`src/rtl/uart_tx_arbiter.sv`:
```
// Round-robin, packet-locking arbiter that shares one UART sender between N_REQ byte streams.
// Optional build macro ARB_TIMEOUT_EN: release a lock whose owner stalls for TIMEOUT_CYCLES cycles.
//
// state  | meaning
// IDLE   | no owner; scan req_valid starting at ptr and lock the first one found
// LOCKED | grant owns the sender until it delivers a byte flagged last
module uart_tx_arbiter #(
    parameter int N_REQ          = 4,
    parameter int TIMEOUT_CYCLES = 65536
) (
    input  logic                     clk,
    input  logic                     rst,
    input  logic [N_REQ*8-1:0]       req_data,
    input  logic [N_REQ-1:0]         req_valid,
    input  logic [N_REQ-1:0]         req_last,
    output logic [N_REQ-1:0]         req_ready,
    output logic [7:0]               out_data,
    output logic                     out_valid,
    input  logic                     out_ready,
    output logic [$clog2(N_REQ)-1:0] grant,
    output logic                     busy,
    output logic                     timeout
);
    localparam int GW = $clog2(N_REQ);
    localparam logic [GW-1:0] LAST_IDX = GW'(N_REQ - 1);

    typedef enum logic {
        S_IDLE,
        S_LOCKED
    } state_t;

    state_t        state, state_nxt;
    logic [GW-1:0] ptr, ptr_nxt;
    logic [GW-1:0] grant_nxt, grant_inc;
    logic [GW-1:0] pick_idx;
    logic          pick_found;
    logic          xfer;
    logic          tmo_hit;
    logic [7:0]    req_byte [N_REQ];

    if (N_REQ < 2 || N_REQ > 8 || TIMEOUT_CYCLES < 2) begin : g_bad_params
        $error("uart_tx_arbiter: N_REQ must be 2..8 and TIMEOUT_CYCLES at least 2");
    end

    always_comb begin
        for (int i = 0; i < N_REQ; i++) begin
            req_byte[i] = req_data[i*8 +: 8];
        end
    end

    // Scan from the far end back toward ptr so the closest valid index wins.
    always_comb begin
        logic [GW-1:0] j;
        pick_found = 1'b0;
        pick_idx   = '0;
        j          = '0;
        for (int i = N_REQ - 1; i >= 0; i--) begin
            j = GW'((int'(ptr) + i) % N_REQ);
            if (req_valid[j]) begin
                pick_found = 1'b1;
                pick_idx   = j;
            end
        end
    end

    assign grant_inc = (grant == LAST_IDX) ? '0 : grant + GW'(1);
    assign busy      = (state == S_LOCKED);
    assign xfer      = busy && req_valid[grant] && out_ready;

`ifdef ARB_TIMEOUT_EN
    localparam int TW = $clog2(TIMEOUT_CYCLES + 1);
    localparam logic [TW-1:0] TMO_LOAD = TW'(TIMEOUT_CYCLES);

    logic [TW-1:0] tmo_cnt;

    // Counts down stalled owner cycles; any cycle with the owner valid reloads it.
    always_ff @(posedge clk) begin
        if (rst || !busy || req_valid[grant]) begin
            tmo_cnt <= TMO_LOAD;
        end else if (tmo_cnt != '0) begin
            tmo_cnt <= tmo_cnt - TW'(1);
        end
    end

    assign tmo_hit = busy && (tmo_cnt == '0) && !xfer;
`else
    assign tmo_hit = 1'b0;
`endif

    always_ff @(posedge clk) begin
        if (rst) begin
            state <= S_IDLE;
            ptr   <= '0;
            grant <= '0;
        end else begin
            state <= state_nxt;
            ptr   <= ptr_nxt;
            grant <= grant_nxt;
        end
    end

    always_comb begin
        state_nxt = state;
        ptr_nxt   = ptr;
        grant_nxt = grant;
        out_data  = '0;
        out_valid = 1'b0;
        req_ready = '0;
        timeout   = 1'b0;
        case (state)
            S_IDLE: begin
                if (pick_found) begin
                    grant_nxt = pick_idx;
                    state_nxt = S_LOCKED;
                end
            end
            S_LOCKED: begin
                out_data         = req_byte[grant];
                out_valid        = req_valid[grant];
                req_ready[grant] = out_ready;
                if (xfer && req_last[grant]) begin
                    state_nxt = S_IDLE;
                    ptr_nxt   = grant_inc;
                end else if (tmo_hit) begin
                    state_nxt = S_IDLE;
                    ptr_nxt   = grant_inc;
                    timeout   = 1'b1;
                end
            end
            default: begin
                state_nxt = S_IDLE;
            end
        endcase
    end

endmodule
```
`config.mk`:
```
export PLATFORM = asap7
export DESIGN_NAME = uart_tx_arbiter
export DESIGN_NICKNAME = d
export VERILOG_FILES = /design/src/rtl/uart_tx_arbiter.sv
export SDC_FILE = /design/constraint.sdc
export NUM_CORES = 1
export LEC_CHECK = 0
export BUFFER_PORTS_ARGS = -buffer_cell BUFx3_ASAP7_75t_R
export CORE_ASPECT_RATIO = 0.9
export CORE_MARGIN = 0.5
export CORE_UTILIZATION = 39
export CORNER = TC
export DETAILED_ROUTE_END_ITERATION = 7
export PLACE_DENSITY = 0.84
export RECOVER_POWER = 50
export SYNTH_ARGS = -nofsm -noshare
export SYNTH_HDL_FRONTEND = slang
export SYNTH_SLANG_ARGS = --single-unit
```
`constraint.sdc`:
```
# times in ps, capacitances in fF
create_clock -name clk -period 275 [get_ports clk]
set_clock_uncertainty 20 [all_clocks]
set_input_delay 27.5 -clock clk [delete_from_list [all_inputs] [get_ports clk]]
set_output_delay 27.5 -clock clk [all_outputs]
set_load 1 [all_outputs]
```
### Yosys cells after proc, flatten, opt, wreduce, memory -nomap -nowiden

Index checks and enable logic that the tools add are counted.

* register bits after elaboration: 5
* logic and storage cells: 57
* input bits: 43

* order comparisons: 7
* reductions and logical operators: 6
* muxes and demuxes: 33
* eq/ne operators: 1
* add/subtract/negate cells: 4
* bitwise operators: 3

Operators by type and width (number)
* $mux W8: 3
* $bmux W8 S2: 1
* $lt A2 B3 Y1 const B: 5
* $mux W1: 14
* $bmux W1 S2: 6
* $mux W2: 6
* $add A2 B1 Y2 const B: 2
* $add A2 B2 Y2 const B: 2
* $and A4 B4 Y4: 1
* $logic_and A1 B1 Y1: 4
* $mux W4: 1
* $reduce_and A2 Y1: 2
* $ge A3 B3 Y1 const B: 1
* $not A2 Y3: 1
* $demux W1 S2: 1
* $eq A2 B2 Y1 const B: 1
* $ge A2 B1 Y1 const B: 1
* $pmux W1 S2: 1
* $not A1 Y1: 1

### Depth between registers and ports, before layout

* word-level depth: 9
* mapped depth: 6
* gate-level depth less buffers: 5

### Worst setup path before layout

Ideal clock, no wire load.

* path kind: register to output
* from: register grant[0]
* to: output port out_data[2]
* slack: 3.3 ps
* buffers on the path: 3
* stages on the path, launching flop included: 7
* arrival: 224.2 ps
* path through: DFFHQNx1 -> BUFx6f -> BUFx2 -> BUFx2 -> AND2x2 -> AO21x1 -> OA211x2

* longest elaborated chain between the ends: 5

Ends and longest elaborated chain
* from (decl): line 20 `output logic [$clog2(N_REQ)-1:0] grant,`
* from (signal assigned): line 98 `grant <= grant_nxt;`
* $not A2 Y3 (not written as such): line 118 `out_data = req_byte[grant];`
* $bmux W8 S2: line 118
* $mux W8 (not written as such) (2 in a row): line 118
* $mux W8: line 110 `case (state)`
* to (decl): line 17 `output logic [7:0] out_data,`

Every way passes these cells. The select of a mux whose other input is x is not followed.

### Worst setup path after layout

* from: register grant[0]
* to: output port out_data[5]

The elaborated chain is that of the path after synthesis.

==> impl_metrics.tcl <==
set metrics [dict create \
    combPwrFrac 0.629 \
    crit_type "reg2out" \
    num_vias 1284 \
    clkTransAtPathRegs_ps 14 \
    violations "negative setup slack" \
    area_delta_synth_final_pct 63.4 \
    cts.sinks 5 \
    p_leak_nw 18.1 \
    critical_path_arrival_ps 245 \
    initial_core_util 0.415 \
    drtIter0Drc 33 \
    wire_per_inst_um 1.33 \
    hold_violations 0 \
    die_area_um2 40.8 \
    min_delay_worst_endpoint "grant[1]" \
    dieWidth_um 6.68 \
    period_share 1.06 \
    route.detailed.drc 0 \
    hold_ws_ps 12.3 \
    grtUsageTotal 0.0904 \
    syn-num-nets 158 \
    synth_cells 115 \
    dpl.hpwl_um 238 \
    clockBufferDepth 2 \
    viasPerCell 5.89 \
    totalWireLength_um 289 \
    placed_area_um2 17.5 \
    ant_nets 0 \
    rsz0062_at_grt "yes" \
    finalSetupViolations 12 \
    cts-root-buf "BUFx2" \
    intPower_w 0.0000931 \
    synth.distinct_cells 23 \
    portBuffers 58 \
    diodes 0 \
    switchingPower_w 0.0000418 \
    drive_gt1_frac 0.676 \
    hold_path.startpoint "rst" \
    min_period_ps 293 \
    pwr-share-seq 0.195 \
    synth_area_per_cell_um2 0.0984 \
    grt_pass1_vias 1255 \
    fillers 150 \
    ys_seq_elements 5 \
    finalInstanceArea_um2 18.5 \
    r2r_start "grant[0]" \
    ios 60 \
    cts_buffers 3 \
    status "finished, violations left" \
    drtPass1Iterations 3 \
    fin_cells 218 \
    cts_tree "built" \
    grt_first_pass_wirelength_um 469 \
    fmax_mhz 3420 \
    grt_remaining_overflow 0 \
    worstPathRequired_ps 228 \
    p_clk_frac 0.176 \
    core_area_um2 27.3 \
    switching_share 0.310 \
    end_kind "output pin" \
    dp.cells 208 \
    whs_path_depth 4 \
    yosys_warnings 1 \
    power_density_nw_per_um2 7300 \
    grt_max_degree 15 \
    rows 18 \
    hold_class "in2reg" \
    ff2ff_setup_slack_ps -11 \
    maxSlewViolCount 0 \
    ir_worst_vdd_mv 3.64 \
    clk_latency_ps 37 \
    reg2reg_depth 7 \
    post-route-util 0.677 \
    die_y_um 6.11 \
    tightest_slew_ps 45.7 \
    htree_levels 1 \
    critPathMaxFanout 11 \
    start_kind "register" \
    fin_nets 226 \
    maxCapViolations 0 \
    reg2reg_to "ptr[0]" \
    maxSlewHeadroom 0.857 \
    gp_congestion 0.501 \
    yosysSeqAreaShare 0.129 \
    layout_setup_ws_ps -17.7 \
    synth_area_um2 11.3 \
]
-- power groups by stage --
stage | clock (W) | combinational, W | sequential, W
after floorplan | 0 | 0.0000497 | 0.0000269
after global placement | 0 | 0.0000792 | 0.0000267
after detailed placement | 0 | 0.0000799 | 0.0000267
after CTS | 0.0000239 | 0.0000842 | 0.0000263
after global routing | 0.0000250 | 0.0000886 | 0.0000264
final | 0.0000238 | 0.0000849 | 0.0000263
-- repair_timing --
item                                    4_1_cts  5_1_grt
gates resized for setup                       3        4
endpoints found under the hold margin         1        0
setup buffers                                 5        0
hold buffers                                  1        0
endpoints found under the setup margin        9       12
pin swaps                                     1        0
-- layout by cell type (no fill, tap or decap) --
| cell | n |
|---|---|
| XOR2x2 | 1 |
| AO221x1 | 1 |
| AO21x1 | 19 |
| OA22x2 | 1 |
| AND3x1 | 3 |
| AO32x1 | 1 |
| OA21x2 | 2 |
| NAND2x1 | 7 |
| OR3x1 | 3 |
| AOI21x1 | 2 |
| DFFHQNx1 | 5 |
| AND2x2 | 17 |
| OR2x2 | 8 |
| OR4x1 | 2 |
| NOR2x1 | 2 |
| OA211x2 | 17 |
| BUFx2 | 6 |
| INVx1 | 12 |
| TIELOx1 | 1 |
| BUFx6f | 4 |
| INVx4 | 1 |
| OR5x1 | 1 |
| NAND2x2 | 1 |
| BUFx3 | 65 |
-- worst max path at each step --
stage	from	end	slack, ps	cells after the start
floorplan	grant[0]	out_data[2]	3	6
global placement	grant[0]	out_data[5]	4	6
detailed placement	grant[0]	out_data[5]	1	6
CTS	grant[0]	out_data[5]	-17	6
global route	grant[0]	out_data[5]	-24	6
finish	grant[0]	out_data[5]	-18	6
-- area by class of cell --
class | instances | area (um^2) | area share
clock buffer | 4 | 0.292 | 0.0158
multi-input combinational | 88 | 8.62 | 0.466
sequential | 5 | 1.46 | 0.0789
tap | 36 | 1.05 | 0.0568
tie | 1 | 0.0437 | 0.00237
inverter | 13 | 0.612 | 0.0331
timing repair buffer | 71 | 6.42 | 0.347
-- Yosys cell counts --
| master | instances | share of area |
|---|---|---|
| AO21x1 | 19 | 0.15 |
| AND2x2 | 17 | 0.13 |
| OA211x2 | 17 | 0.18 |
| INVx1 | 12 | 0.046 |
| NAND2x1 | 8 | 0.062 |
| OR2x2 | 8 | 0.062 |
| BUFx2 | 6 | 0.039 |
| DFFHQNx1 | 5 | 0.13 |
| AND3x1 | 3 | 0.023 |
| OR3x1 | 3 | 0.023 |
| AOI21x1 | 2 | 0.021 |
| NOR2x1 | 2 | 0.015 |
| OA21x2 | 2 | 0.018 |
| OR4x1 | 2 | 0.018 |
| AO221x1 | 1 | 0.013 |
| AO32x1 | 1 | 0.010 |
| BUFx3 | 1 | 0.0077 |
| BUFx6f | 1 | 0.013 |
| INVx2 | 1 | 0.0052 |
| OA22x2 | 1 | 0.013 |
| OR5x1 | 1 | 0.010 |
| TIELOx1 | 1 | 0.0039 |
| XOR2x2 | 1 | 0.014 |
-- per-layer routing --
layer,share of wire,wire (um),track usage,vias up
M6,0,0,0,0
M5,0.069,20,0.0366,0
M7,0,0,0,-
M3,0.47,136,0.180,87
M4,0.12,34,0.0383,42
M2,0.34,97,0.188,622
M1,-,-,-,533
-- sequential cells by signal (all words and copies together), names as in the netlist --
register and count:
grant 2, ptr 2, busy 1
-- metrics by stage --
stage / TNS, ps / worst slack, ps / total power [W]
after detailed placement: 0 / 1.01 / 0.000107
final: -167 / -17.7 / 0.000135
after floorplan: 0 / 3.31 / 0.0000766
after CTS: -162 / -16.8 / 0.000134
after global routing: -238 / -24.2 / 0.000140
after global placement: 0 / 3.92 / 0.000106
-- critical path, cell delays in order (launching register included) --
cell and delay (ps):
DFFHQNx1 60, BUFx6f 29, AND2x2 23, AO21x1 21, OR2x2 22, OA211x2 35
BUFx3 19
-- cells by family (layout without fill, tap and decap cells) --
kind of cell,after synthesis,after routing,synth area share
other,1,1,0.00387
buffers and inverters,21,88,0.111
xor gates and xnor gates,1,1,0.0142
DFF,5,5,0.129
AOI/OAI and AO/OA,43,43,0.397
and+or+nand+nor,44,44,0.345
(Power assumes the default switching activity.)
